<file path="src/rtl/forth_pkg.sv">
// Shared constants and loader state encoding for the Forth core.
package forth_pkg;

  localparam logic [7:0]  LOADER_MAGIC = 8'hA5;
  localparam logic [15:0] OP_NOP       = 16'he040;

  typedef enum logic [2:0] {
    ST_IDLE,
    ST_LEN_HI,
    ST_LEN_LO,
    ST_DATA_HI,
    ST_DATA_LO,
    ST_CSUM,
    ST_RUN,
    ST_ERR
  } loader_state_e;

  // States in which a frame is being received.
  function automatic logic is_loading(loader_state_e s);
    return (s == ST_LEN_HI) || (s == ST_LEN_LO) || (s == ST_DATA_HI) ||
           (s == ST_DATA_LO) || (s == ST_CSUM);
  endfunction

endpackage

</file>
<file path="src/rtl/forth_boot_loader.sv">
// Boot/reload sequencer: receives a framed image byte stream, writes it into
// instruction RAM and holds the core in reset until the checksum matches.
module forth_boot_loader
  import forth_pkg::*;
#(
  parameter int unsigned iaddr_width = 10,
  parameter int unsigned instr_width = 16
) (
  input  logic                   clk,
  input  logic                   reset,
  input  logic [7:0]             rx_data,
  input  logic                   rx_valid,
  output logic                   rx_ready,
  input  logic [iaddr_width-1:0] cpu_iaddr,
  output logic                   cpu_reset,
  output logic [iaddr_width-1:0] imem_addr,
  output logic [instr_width-1:0] imem_wdata,
  output logic                   imem_we,
  output logic                   loading,
  output logic                   error
);

  localparam int unsigned CNT_W = iaddr_width + 1;
  localparam int unsigned DEPTH = 32'd1 << iaddr_width;

  loader_state_e          state_q, state_d;
  logic [7:0]             len_hi_q, len_hi_d;
  logic [7:0]             hi_q, hi_d;
  logic [7:0]             csum_q, csum_d;
  logic [iaddr_width-1:0] waddr_q, waddr_d;
  logic [CNT_W-1:0]       remain_q, remain_d;
  logic                   cpu_reset_q, cpu_reset_d;
  logic                   we_q, we_d;
  logic [instr_width-1:0] wdata_q, wdata_d;
  logic                   error_q, error_d;
  logic                   loading_q, loading_d;
  logic [15:0]            len_w;

  assign len_w = {len_hi_q, rx_data};

  // Next-state, counters and registered output values.
  always_comb begin
    state_d     = state_q;
    len_hi_d    = len_hi_q;
    hi_d        = hi_q;
    csum_d      = csum_q;
    waddr_d     = we_q ? waddr_q + iaddr_width'(1) : waddr_q;
    remain_d    = remain_q;
    cpu_reset_d = cpu_reset_q;
    we_d        = 1'b0;
    wdata_d     = wdata_q;
    error_d     = error_q;
    if (rx_valid) begin
      unique case (state_q)
        ST_IDLE, ST_RUN, ST_ERR: begin
          if (rx_data == LOADER_MAGIC) begin
            state_d     = ST_LEN_HI;
            waddr_d     = '0;
            remain_d    = '0;
            csum_d      = '0;
            cpu_reset_d = 1'b1;
            error_d     = 1'b0;
          end
        end
        ST_LEN_HI: begin
          len_hi_d = rx_data;
          csum_d   = csum_q ^ rx_data;
          state_d  = ST_LEN_LO;
        end
        ST_LEN_LO: begin
          csum_d = csum_q ^ rx_data;
          if (len_w == 16'd0) begin
            state_d = ST_CSUM;
          end else if (32'(len_w) > DEPTH) begin
            state_d = ST_ERR;
            error_d = 1'b1;
          end else begin
            remain_d = CNT_W'(len_w);
            state_d  = ST_DATA_HI;
          end
        end
        ST_DATA_HI: begin
          hi_d    = rx_data;
          csum_d  = csum_q ^ rx_data;
          state_d = ST_DATA_LO;
        end
        ST_DATA_LO: begin
          csum_d   = csum_q ^ rx_data;
          we_d     = 1'b1;
          wdata_d  = instr_width'({hi_q, rx_data});
          remain_d = remain_q - CNT_W'(1);
          state_d  = (remain_q == CNT_W'(1)) ? ST_CSUM : ST_DATA_HI;
        end
        ST_CSUM: begin
          if (rx_data == csum_q) begin
            state_d     = ST_RUN;
            cpu_reset_d = 1'b0;
          end else begin
            state_d = ST_ERR;
            error_d = 1'b1;
          end
        end
        default: state_d = ST_IDLE;
      endcase
    end
    loading_d = is_loading(state_d);
  end

  // State and datapath registers, synchronous reset.
  always_ff @(posedge clk) begin
    if (reset) begin
      state_q     <= ST_IDLE;
      len_hi_q    <= '0;
      hi_q        <= '0;
      csum_q      <= '0;
      waddr_q     <= '0;
      remain_q    <= '0;
      cpu_reset_q <= 1'b1;
      we_q        <= 1'b0;
      wdata_q     <= '0;
      error_q     <= 1'b0;
      loading_q   <= 1'b0;
    end else begin
      state_q     <= state_d;
      len_hi_q    <= len_hi_d;
      hi_q        <= hi_d;
      csum_q      <= csum_d;
      waddr_q     <= waddr_d;
      remain_q    <= remain_d;
      cpu_reset_q <= cpu_reset_d;
      we_q        <= we_d;
      wdata_q     <= wdata_d;
      error_q     <= error_d;
      loading_q   <= loading_d;
    end
  end

  // RAM port belongs to the loader while the core is held in reset.
  assign imem_addr  = cpu_reset_q ? waddr_q : cpu_iaddr;
  assign imem_we    = we_q;
  assign imem_wdata = wdata_q;
  assign cpu_reset  = cpu_reset_q;
  assign error      = error_q;
  assign loading    = loading_q;
  assign rx_ready   = 1'b1;

endmodule

</file>
<file path="config.mk">
export PLATFORM = asap7
export DESIGN_NAME = forth_boot_loader
export DESIGN_NICKNAME = d
export VERILOG_FILES = /design/src/rtl/forth_pkg.sv /design/src/rtl/forth_boot_loader.sv
export SDC_FILE = /design/constraint.sdc
export NUM_CORES = 1
export LEC_CHECK = 0
export BUFFER_PORTS_ARGS = -buffer_cell BUFx2_ASAP7_75t_R
export CAP_MARGIN = 30
export CORE_MARGIN = 0.75
export CORE_UTILIZATION = 45
export CORNER = TC
export CTS_CLUSTER_SIZE = 28
export DETAILED_ROUTE_END_ITERATION = 6
export PLACE_DENSITY = 0.75
export SYNTH_ARGS = -nofsm -noshare
export SYNTH_HDL_FRONTEND = slang
export SYNTH_SLANG_ARGS = --single-unit
</file>
<file path="constraint.sdc">
# times in ps, capacitances in fF
create_clock -name clk -period 665 [get_ports clk]
set_clock_uncertainty 10 [all_clocks]
set_input_delay 99.75 -clock clk [delete_from_list [all_inputs] [get_ports clk]]
set_output_delay 99.75 -clock clk [all_outputs]
set_load 1 [all_outputs]
</file>
* Word level (Yosys, flattened, before mapping)
Index checks and enable logic that the tools add are counted.
** Operators by class
- Add/subtract/negate cells :: 2
- Order comparisons :: 1
- Equality and inequality tests :: 21
- Muxes and demuxes :: 27
- Bitwise logic cells :: 2
- Reductions and logical operators :: 20
** Operators with widths (count)
- $mux 10 :: 5
- $mux 11 :: 3
- $pmux 11 s3 :: 1
- $eq 3x3->1 const B :: 6
- $pmux 3 s6 :: 1
- $gt 16x11->1 const B :: 1
- $logic_not 16->1 :: 1
- $pmux 8 s2 :: 1
- $mux 3 :: 5
- $eq 3x2->1 const B :: 4
- $ne 2x2->1 const B :: 6
- $eq 11x1->1 const B :: 1
- $sub 11x1->11 const B :: 1
- $add 10x1->10 const B :: 1
- $eq 8x8->1 :: 1
- $eq 8x8->1 const B :: 1
- $mux 1 :: 8
- $mux 8 :: 1
- $xor 8x8->8 :: 1
- $eq 3x1->1 const B :: 2
- $reduce_and 2->1 :: 3
- $reduce_and 6->1 :: 1
- $reduce_bool 3->1 :: 2
- $reduce_and 5->1 :: 1
- other kinds (11) :: 15
** Storage, ports and cells
- Bits in registers :: 68
- Input bits :: 21
- Output and inout port bits :: 31
- Logic and storage cells :: 84

* Depth between registers and ports, before layout
Gate-level depths: netlist (run 1).
- Depth after elaboration :: 10
- Gate-level depth with buffers :: 8
- Gate-level depth less buffers :: 6

* Worst setup path after synthesis (run 1)
No wires, ideal clock.
- Path type :: input-to-reg
- From :: in rx_data[6]
- To :: reg remain_q[3]
- Setup time :: 20.2 ps
- Arrival :: 332.8 ps
- Data required time :: 634.8 ps
- Setup slack :: 302.0 ps
- Stages :: 8
- Buffers on the path :: 2
- Cell sequence :: BUFx6f OR4x2 OA31x2 OA21x2 OR4x2 BUFx6f NAND2x1 AND3x2
** On the way
- Longest elaborated chain between the ends :: 3
- Elaborated cells between the ends (all ways) :: 7
- Classes of those cells :: order compare (1); eq/ne (4); reduce/logical (2)
** RTL lines
- start, declared :: line forth_boot_loader.sv:11 : input logic [7:0] rx_data,
- $gt 16x11->1 (tied with other cells) :: line forth_boot_loader.sv:74 : end else if (32'(len_w) > DEPTH) begin
- $ne 2x2->1 (no line)
- $reduce_and 5->1 (no line) (*)
- end signal, assigned :: line forth_boot_loader.sv:129 : remain_q <= remain_d;
- end, declared :: line forth_boot_loader.sv:31 : logic [CNT_W-1:0] remain_q, remain_d;
Every way passes the cells marked *; elsewhere a longest branch is shown, timed or not.
A chain may end at the register's enable or synchronous reset.

* Worst setup path after layout (run 1)
- From :: reg cpu_reset_q, in the netlist cpu_reset
- To :: out imem_addr[9]
** On the way
- Longest elaborated chain between the ends :: 1
** RTL lines
- start, declared :: line forth_boot_loader.sv:32 : logic cpu_reset_q, cpu_reset_d;
- start signal, assigned :: line forth_boot_loader.sv:130 : cpu_reset_q <= cpu_reset_d;
- $mux 10 :: line forth_boot_loader.sv:139 : assign imem_addr = cpu_reset_q ? waddr_q : cpu_iaddr;
- end, declared :: line forth_boot_loader.sv:16 : output logic [iaddr_width-1:0] imem_addr,
Every way passes these cells.

==> impl_metrics.py, run 1 <==
metrics = {
    "placement": {
        "dp_slack_ps": 262,
        "hpwl_um": 704,
        "port_buffers": 50,
        "place_congestion": 0.566,
        "post_dp_cell_area_um2": 57.3,
    },
    "route": {
        "drt-initial-drc-count": 135,
        "post_drt_via_cell_ratio": 6.85,
        "vias": 3684,
        "routed_wl_um": 993,
        "antenna_left": 0,
        "dr.pass1.iters": 4,
        "drc": 0,
        "wl_per_cell_um": 1.85,
    },
    "die": {
        "die_x_um": 12.5,
        "die_h_um": 12.5,
        "die-area_um2": 155,
        "ios": 52,
        "start_util": 0.458,
        "coreArea_um2": 118,
        "rows": 40,
    },
    "synthesis": {
        "ys_ff_latch": 68,
        "yosysWarnings": 1,
        "ys_seq_area_frac": 0.367,
        "synth_area_per_cell_um2": 0.128,
        "synth_area_um2": 54.0,
        "syn-num-nets": 443,
        "synth_cell_type_count": 37,
        "synth_cells": 422,
    },
    "cts": {
        "cts_made_buffers": 9,
        "holdBufCountCts": 0,
        "tritoncts": "done",
        "cts.sinks": 68,
        "cts_setup_buffers": 0,
        "clk_latency_ps": 63,
        "cts_max_path_buffers": 2,
        "cts_resized": 0,
        "htreeDepth": 3,
        "clk_pin_slew_ps": 22,
        "root_buffer": "BUFx4",
    },
    "worst_hold_path": {
        "hold_class": "register to register",
        "hold_start": "waddr_q[5]$_SDFF_PP0_",
    },
    "layout": {
        "nNetsFinal": 475,
        "antennaDiodeCount": 0,
        "multi_input_area_um2": 29.3,
        "fin_area_um2": 59.5,
        "drive_gt1_frac": 0.352,
        "regArea_um2": 19.8,
        "syn2layout_area_growth_pct": 10.3,
        "final_core_util": 0.505,
        "fillers": 584,
    },
    "sta": {
        "max_freq_mhz": 2580,
        "finalWorstPathRequiredPeriod_ps": 388,
        "fin_tns_setup_ps": 0,
        "setup_ws_ps": 277,
        "finalSetupViolCount": 0,
        "final_max_slew_viol_count": 0,
        "worstMarginPinSlew_ps": 185,
        "rsz0062_at_grt": "false",
        "hold_viol": 0,
        "relSlewSlack": 0.423,
        "min_period_over_period": 0.583,
    },
    "run": {
        "cap_violations": 0,
    },
    "global_routing": {
        "grt_max_degree": 35,
        "overflow": 0,
        "grt_pass1_wl_um": 1610,
        "grt_pass1_vias": 3473,
        "grt_util_all_layers": 0.0811,
    },
    "critical_path": {
        "path_cells": "NOR2x1 -> AO21x1 -> BUFx2",
        "startpoint": "cpu_reset$_SDFFE_PP1P_",
        "timing.rr.end": "remain_q[0]$_SDFFE_PP0P_",
        "path_buf_inv": 1,
        "r2r_cells": 6,
        "crit_type": "register to primary output",
        "end_kind": "primary output",
        "worstSetupStartpointType": "register",
        "crit_cells": 3,
        "crit_end": "imem_addr[9]",
        "critical_path.slowest_cell": "DFFHQNx1",
        "worstPathMaxFanout": 22,
        "reg2reg_setup_slack_ps": 281,
        "path_delay_family": "flip-flops",
        "worstPathArrival_ps": 278,
        "cp_slowest_stage_delay_ps": 130,
        "required_ps": 555,
        "rr_startpoint": "state_q[1]$_SDFF_PP0_",
    },
    "power": {
        "power_density_nw_per_um2": 5730,
        "power_leakage_nw": 52.5,
        "power_mw": 0.341,
        "ir_worst_vdd_v": 0.00179,
    },
    "status": {
        "outcome": "finished clean",
    },
}
==> registers in the layout (all words and copies together) (netlist names) <==
register and count:
cpu_reset 1, csum_q 8, error 1, hi_q 8, imem_wdata 16, imem_we 1, len_hi_q 8, loading 1
remain_q 11, state_q 3, waddr_q 10
==> worst min path at each step <==
stage / to / slack (ps) / cells after the start
after detailed placement: waddr_q[5]$_SDFF_PP0_ / 61 / 2
after global routing: waddr_q[5]$_SDFF_PP0_ / 62 / 2
after CTS: waddr_q[5]$_SDFF_PP0_ / 61 / 2
after floorplan: waddr_q[5]$_SDFF_PP0_ / 58 / 2
after global placement: waddr_q[5]$_SDFF_PP0_ / 59 / 2
final: waddr_q[5]$_SDFF_PP0_ / 60 / 2
==> layer usage <==
metal,wire length (µm),vias up,track usage
M2,391,1966,0.189
M5,38,0,0.0267
M7,0,-,0
M3,471,176,0.153
M6,0,0,0
M4,92,50,0.0290
M1,-,1492,-
==> layout by cell type, fill, tap and decap left out, drive strengths merged <==
cell type and n:
AND3 33, NOR2 19, OR5 1, AOI21 10
XNOR2 8, TIEHI 1, BUF 66, OR4 3
OR2 12, OAI22 1, OR3 9, NOR3 1
AO21 24, AND2 9, DFFHQN 68, AO32 1
AOI22 1, AOI211 3, OA31 2, INV 46
OA21 5, AOI221 1, AND5 2, NAND3 3
AO221 9, OA211 35, OAI21 5, NAND2 60
XOR2 12, AND4 8
==> power breakdown <==
| part | total, mW | leakage [nW] | switching [mW] | internal (mW) |
|---|---|---|---|---|
| sequential | 0.146 | 15.0 | 0.0117 | 0.134 |
| clock | 0.109 | 3.10 | 0.0434 | 0.0652 |
| combinational | 0.0865 | 34.4 | 0.0401 | 0.0463 |
==> cell families after synthesis <==
group / after synthesis / share of synthesized area
DFF: 68 / 0.367
buffers and inverters: 76 / 0.0894
and+or+nand+nor: 160 / 0.272
AOI/OAI and AO/OA: 97 / 0.210
xor gates and xnor gates: 20 / 0.0594
other: 1 / 0.000811
==> tightest hold or removal path: cells and delay by family (launching register included) <==
family        cells  cell delay (ps)
flops             1               59
simple gates      2               26
==> cell type report <==
| class | instances | share of cell area |
|---|---|---|
| multi-input cells | 277 | 0.492 |
| flip-flops and latches | 68 | 0.333 |
| repair buffers | 52 | 0.0642 |
| well taps | 80 | 0.0392 |
| clock buffers | 14 | 0.0367 |
| inverters | 45 | 0.0331 |
| clock inverters | 1 | 0.00122 |
| tie cells | 1 | 0.000735 |
==> synthesized netlist by cell type (all sizes together) <==
library cell	count	share of area
OR5	1	0.0022
OA31	2	0.0081
INV	45	0.036
AOI21	10	0.022
TIEHI	1	0.00081
AND2	9	0.015
XNOR2	8	0.024
AO21	24	0.039
NAND3	3	0.0089
OR3	9	0.015
OAI21	5	0.011
OA211	35	0.076
AO32	1	0.0022
AO221	9	0.025
AND5	2	0.0043
AOI211	3	0.0097
OA21	5	0.0095
NOR3	1	0.0030
DFFHQN	68	0.37
OAI22	1	0.0027
AOI22	1	0.0027
AND4	8	0.015
BUF	31	0.053
OR4	3	0.0062
NOR2	19	0.031
AND3	33	0.055
AOI221	1	0.0038
XOR2	12	0.036
NAND2	60	0.097
OR2	12	0.020
==> through the flow <==
step	hold slack [ps]	std cells
5_1_grt	61.9	538
3_3_place_gp	59.4	523
4_1_cts	60.7	538
6_report	60.4	538
2_1_floorplan	57.6	422
3_5_place_dp	60.7	523
No activity file was read; power rests on OpenSTA's default activity.
==> inputs of run 2 (changes only) <==
- clock period: 665 -> 370 ps (I/O delays scaled with it)
==> run 2 against run 1 <==
- core utilization rose by 1.6 points
- final area grew 3.1%
- worst hold slack worse by 41 ps
- clock power rose by 94%
- global-route usage shrank 0.079 points
- non-clock buffer count grew 14
- register-to-register slack got worse by 250 ps
- count of clock-buffer cells in the layout down 2
- critical path depth unchanged
- largest power group unchanged
- combinational power increased by 86%
- sequential power increased by 78%
==> impl_metrics.py, run 2 (same netlist as run 1, synthesis figures left out) <==
metrics = {
    "cts": {
        "holdBufCountCts": 0,
        "htreeDepth": 3,
        "cts.sinks": 68,
        "tritoncts": "done",
        "cts_made_buffers": 9,
        "clk_latency_ps": 64,
        "cts_max_path_buffers": 2,
        "cts_resized": 0,
        "cts_setup_buffers": 0,
        "root_buffer": "BUFx4",
        "clk_pin_slew_ps": 26,
    },
    "layout": {
        "antennaDiodeCount": 0,
        "syn2layout_area_growth_pct": 13.8,
        "drive_gt1_frac": 0.372,
        "multi_input_area_um2": 29.3,
        "regArea_um2": 19.8,
        "final_core_util": 0.521,
        "final_common_cell": "DFFHQNx1",
        "largest_register_ff_count": 16,
        "layout_common_cells": "68 x DFFHQNx1, 60 x NAND2x1, 50 x BUFx2, 45 x INVx1, 35 x OA211x2",
        "fillers": 599,
        "stdcell_count": 553,
        "fin_area_um2": 61.4,
        "nNetsFinal": 489,
    },
    "sta": {
        "worstMarginPinSlew_ps": 174,
        "final_max_slew_viol_count": 0,
        "rsz0062_at_grt": "false",
        "finalSetupViolCount": 0,
        "finalWorstPathRequiredPeriod_ps": 342,
        "fin_tns_setup_ps": 0,
        "relSlewSlack": 0.457,
        "setup_ws_ps": 28.0,
        "min_period_over_period": 0.924,
        "hold-worst-slack_ps": 19.8,
        "hold_viol": 0,
        "max_freq_mhz": 2920,
    },
    "route": {
        "drc": 0,
        "top_layer": "M5",
        "routed_wl_um": 983,
        "m2_length_um": 371,
        "post_drt_via_cell_ratio": 6.93,
        "wl_per_cell_um": 1.78,
        "wl_m3_um": 500,
        "vias": 3830,
        "drt-initial-drc-count": 112,
        "antenna_left": 0,
        "dr.pass1.iters": 3,
        "m4_length_um": 75,
    },
    "die": {
        "coreArea_um2": 118,
        "rows": 40,
        "die_x_um": 12.5,
        "ios": 52,
        "die_h_um": 12.5,
        "start_util": 0.458,
        "die-area_um2": 155,
    },
    "worst_hold_path": {
        "hold_class": "primary input to register",
    },
    "critical_path": {
        "end_kind": "primary output",
        "path_delay_family": "flip-flops",
        "reg2reg_setup_slack_ps": 30,
        "worstSetupStartpointType": "register",
        "path_cells": "NOR2x1 -> AO21x1 -> BUFx2",
        "worstPathMaxFanout": 20,
        "critical_path.slowest_cell": "DFFHQNx1",
        "path_buf_inv": 1,
        "cp_slowest_stage_delay_ps": 127,
        "required_ps": 305,
        "worstPathArrival_ps": 277,
        "crit_type": "register to primary output",
    },
    "global_routing": {
        "overflow": 0,
        "grt_max_degree": 44,
        "grt_util_all_layers": 0.0803,
        "grt_pass1_vias": 3533,
        "grt_pass1_wl_um": 1600,
    },
    "placement": {
        "hpwl_um": 702,
        "port_buffers": 50,
        "place_congestion": 0.545,
        "dp_slack_ps": 21.0,
        "post_dp_cell_area_um2": 58.5,
        "numPlacedInstances": 537,
    },
    "power": {
        "power_leakage_nw": 54.6,
        "power_density_nw_per_um2": 10300,
        "power_mw": 0.634,
        "ir_worst_vdd_v": 0.00448,
    },
    "status": {
        "outcome": "finished clean",
    },
    "run": {
        "cap_violations": 0,
    },
}
## run 2: path summary, 6_finish.rpt
| check | startpoint | cells past startpoint | to |
|---|---|---|---|
| min | reset | 2 | csum_q[2]$_SDFFE_PP0P_ |
| min reg2reg | waddr_q[5]$_SDFF_PP0_ | 2 | waddr_q[5]$_SDFF_PP0_ |
| max | cpu_reset$_SDFFE_PP1P_ | 3 | imem_addr[7] |
| max reg2reg | state_q[1]$_SDFF_PP0_ | 6 | remain_q[2]$_SDFFE_PP0P_ |
## run 2: final cells by class
type / count / share of cell area
multi-input combinational: 277 / 0.477
sequential: 68 / 0.323
timing repair buffer: 66 / 0.0822
tap: 80 / 0.0380
clock buffer: 12 / 0.0325
inverter: 45 / 0.0321
clock inverter: 4 / 0.0147
tie: 1 / 0.000713
## run 2: worst register-to-register path: stages (launching register included)
cell and delay (ps):
DFFHQNx1 83, INVx1 34, AND3x1 34, OA21x2 23, OR4x2 78, AO221x2 56
AND3x1 18
## run 2: power by group
| group | internal, mW | total (mW) | switching [mW] |
|---|---|---|---|
| combinational | 0.0873 | 0.161 | 0.0740 |
| clock | 0.117 | 0.212 | 0.0950 |
| sequential | 0.241 | 0.260 | 0.0194 |
## run 2: layer usage
metal / GRT usage / vias to the layer above
M3: 0.167 / 195
M4: 0.0171 / 50
M6: 0 / 0
M2: 0.178 / 2064
M5: 0.0281 / 0
M7: 0 / -
M1: - / 1521
==> inputs of run 3 (changes only) <==
- RECOVER_POWER: unset -> 100
- clock period: 370 -> 380 ps (I/O delays scaled with it)
==> run 3 against run 2 <==
- register-to-register slack is essentially flat
- clock power is 8% lower
- wire length rose by 1.6%
- combinational power fell by 3%
- critical path depth increased by 3
- non-clock buffer count down 2
- critical endpoint is now remain_q[2]$_SDFFE_PP0P_
==> impl_metrics.py, run 3 (same netlist as run 1, synthesis figures left out) <==
metrics = {
    "die": {
        "start_util": 0.458,
        "coreArea_um2": 118,
        "die-area_um2": 155,
        "ios": 52,
        "die_h_um": 12.5,
        "die_x_um": 12.5,
        "rows": 40,
    },
    "sta": {
        "relSlewSlack": 0.474,
        "finalSetupViolCount": 0,
        "hold-worst-slack_ps": 21.4,
        "finalWorstPathRequiredPeriod_ps": 351,
        "final_max_slew_viol_count": 0,
        "fin_tns_setup_ps": 0,
        "rsz0062_at_grt": "false",
        "max_freq_mhz": 2850,
        "worstMarginPinSlew_ps": 168,
        "min_period_over_period": 0.925,
        "hold_viol": 0,
    },
    "layout": {
        "stdcell_count": 551,
        "syn2layout_area_growth_pct": 12.6,
        "antennaDiodeCount": 0,
        "largest_register_ff_count": 16,
        "layout_common_cells": "68 x DFFHQNx1, 60 x NAND2x1, 54 x BUFx2, 45 x INVx1, 35 x OA211x2",
        "drive_gt1_frac": 0.369,
        "nNetsFinal": 487,
        "final_common_cell": "DFFHQNx1",
    },
    "cts": {
        "root_buffer": "BUFx4",
        "holdBufCountCts": 0,
        "cts.sinks": 68,
        "htreeDepth": 3,
        "tritoncts": "done",
        "cts_max_path_buffers": 2,
        "clk_pin_slew_ps": 26,
        "cts_made_buffers": 9,
        "clk_latency_ps": 63,
        "cts_resized": 0,
        "cts_setup_buffers": 0,
    },
    "global_routing": {
        "grt_pass1_wl_um": 1630,
        "grt_util_all_layers": 0.0819,
        "overflow": 0,
        "grt_pass1_vias": 3526,
        "grt_max_degree": 44,
    },
    "critical_path": {
        "timing.rr.end": "remain_q[2]$_SDFFE_PP0P_",
        "startpoint": "state_q[1]$_SDFF_PP0_",
        "rr_startpoint": "state_q[1]$_SDFF_PP0_",
        "worstSetupStartpointType": "register",
        "r2r_cells": 6,
        "worstPathMaxFanout": 22,
        "cp_slowest_stage_delay_ps": 83,
        "end_kind": "register",
        "crit_end": "remain_q[2]$_SDFFE_PP0P_",
        "required_ps": 429,
        "reg2reg_setup_slack_ps": 29,
        "path_cells": "NOR2x1 -> AOI21x1 -> OAI21x1 -> OR4x2 -> AO221x2 -> AND3x1",
        "worstPathArrival_ps": 400,
        "crit_type": "register to register",
        "critical_path.slowest_cell": "DFFHQNx1",
    },
    "route": {
        "wl_per_cell_um": 1.81,
        "drc": 0,
        "dr.pass1.iters": 4,
        "routed_wl_um": 999,
        "vias": 3768,
        "drt-initial-drc-count": 106,
        "antenna_left": 0,
        "post_drt_via_cell_ratio": 6.84,
    },
    "power": {
        "power_frac_comb": 0.258,
        "p_sw_mw": 0.179,
        "p_clk_frac": 0.321,
        "ir_worst_vdd_v": 0.00524,
        "intPower_mw": 0.424,
        "power_leakage_nw": 53.8,
        "power_density_nw_per_um2": 9920,
        "switching_share": 0.296,
        "seq_power_share": 0.420,
    },
    "status": {
        "outcome": "finished clean",
    },
    "run": {
        "cap_violations": 0,
    },
    "placement": {
        "numPlacedInstances": 535,
        "port_buffers": 50,
        "hpwl_um": 691,
        "place_congestion": 0.563,
    },
    "worst_hold_path": {
        "hold_class": "primary input to register",
        "hold_start": "reset",
    },
}
-- run 3: metrics by stage --
step	total power, mW	instance area [µm²]	utilization	setup slack [ps]
after global placement	0.416	58.3	0.495	31.6
after floorplan	0.399	54.0	-	59.7
after CTS	0.605	60.8	0.516	31.6
final	0.603	60.8	0.516	28.6
after detailed placement	0.418	58.3	0.495	29.3
after global routing	0.621	60.8	0.516	17.4
-- run 3: critical path: cells and delay by family, from the launching register on --
family,cells,cell delay [ps]
AOI/OAI and AO/OA,3,106
DFF,1,83
and+or+nand+nor,3,143
-- run 3: per-layer routing --
layer	wire, µm	vias to the layer above	global-route usage
M7	0	-	0
M6	0	0	0
M5	43	0	0.0316
M4	80	49	0.0182
M3	476	193	0.157
M2	398	2009	0.195
M1	-	1517	-
-- run 3: power groups by stage --
stage / clock [mW] / combinational [mW] / sequential [mW]
after floorplan: 0 / 0.141 / 0.257
after global placement: 0 / 0.154 / 0.262
after detailed placement: 0 / 0.155 / 0.263
after CTS: 0.195 / 0.156 / 0.254
after global routing: 0.202 / 0.164 / 0.255
final: 0.194 / 0.156 / 0.254
-- run 3: worst min path at each step --
stage	to	slack, ps	cells after the start
2_1_floorplan	waddr_q[5]$_SDFF_PP0_	58	2
3_3_place_gp	waddr_q[5]$_SDFF_PP0_	61	2
3_5_place_dp	waddr_q[3]$_SDFF_PP0_	61	2
4_1_cts	csum_q[3]$_SDFFE_PP0P_	22	2
5_1_grt	csum_q[3]$_SDFFE_PP0P_	21	2
6_report	csum_q[1]$_SDFFE_PP0P_	21	2
-- run 3: area by class of cell --
class | instances | area, µm²
clock buffer | 12 | 1.91
clock inverter | 4 | 0.598
fill | 580 | 57.1
inverter | 45 | 1.97
multi-input combinational | 277 | 29.3
sequential | 68 | 19.8
tap | 80 | 2.33
tie | 1 | 0.0437
timing repair buffer | 64 | 4.81
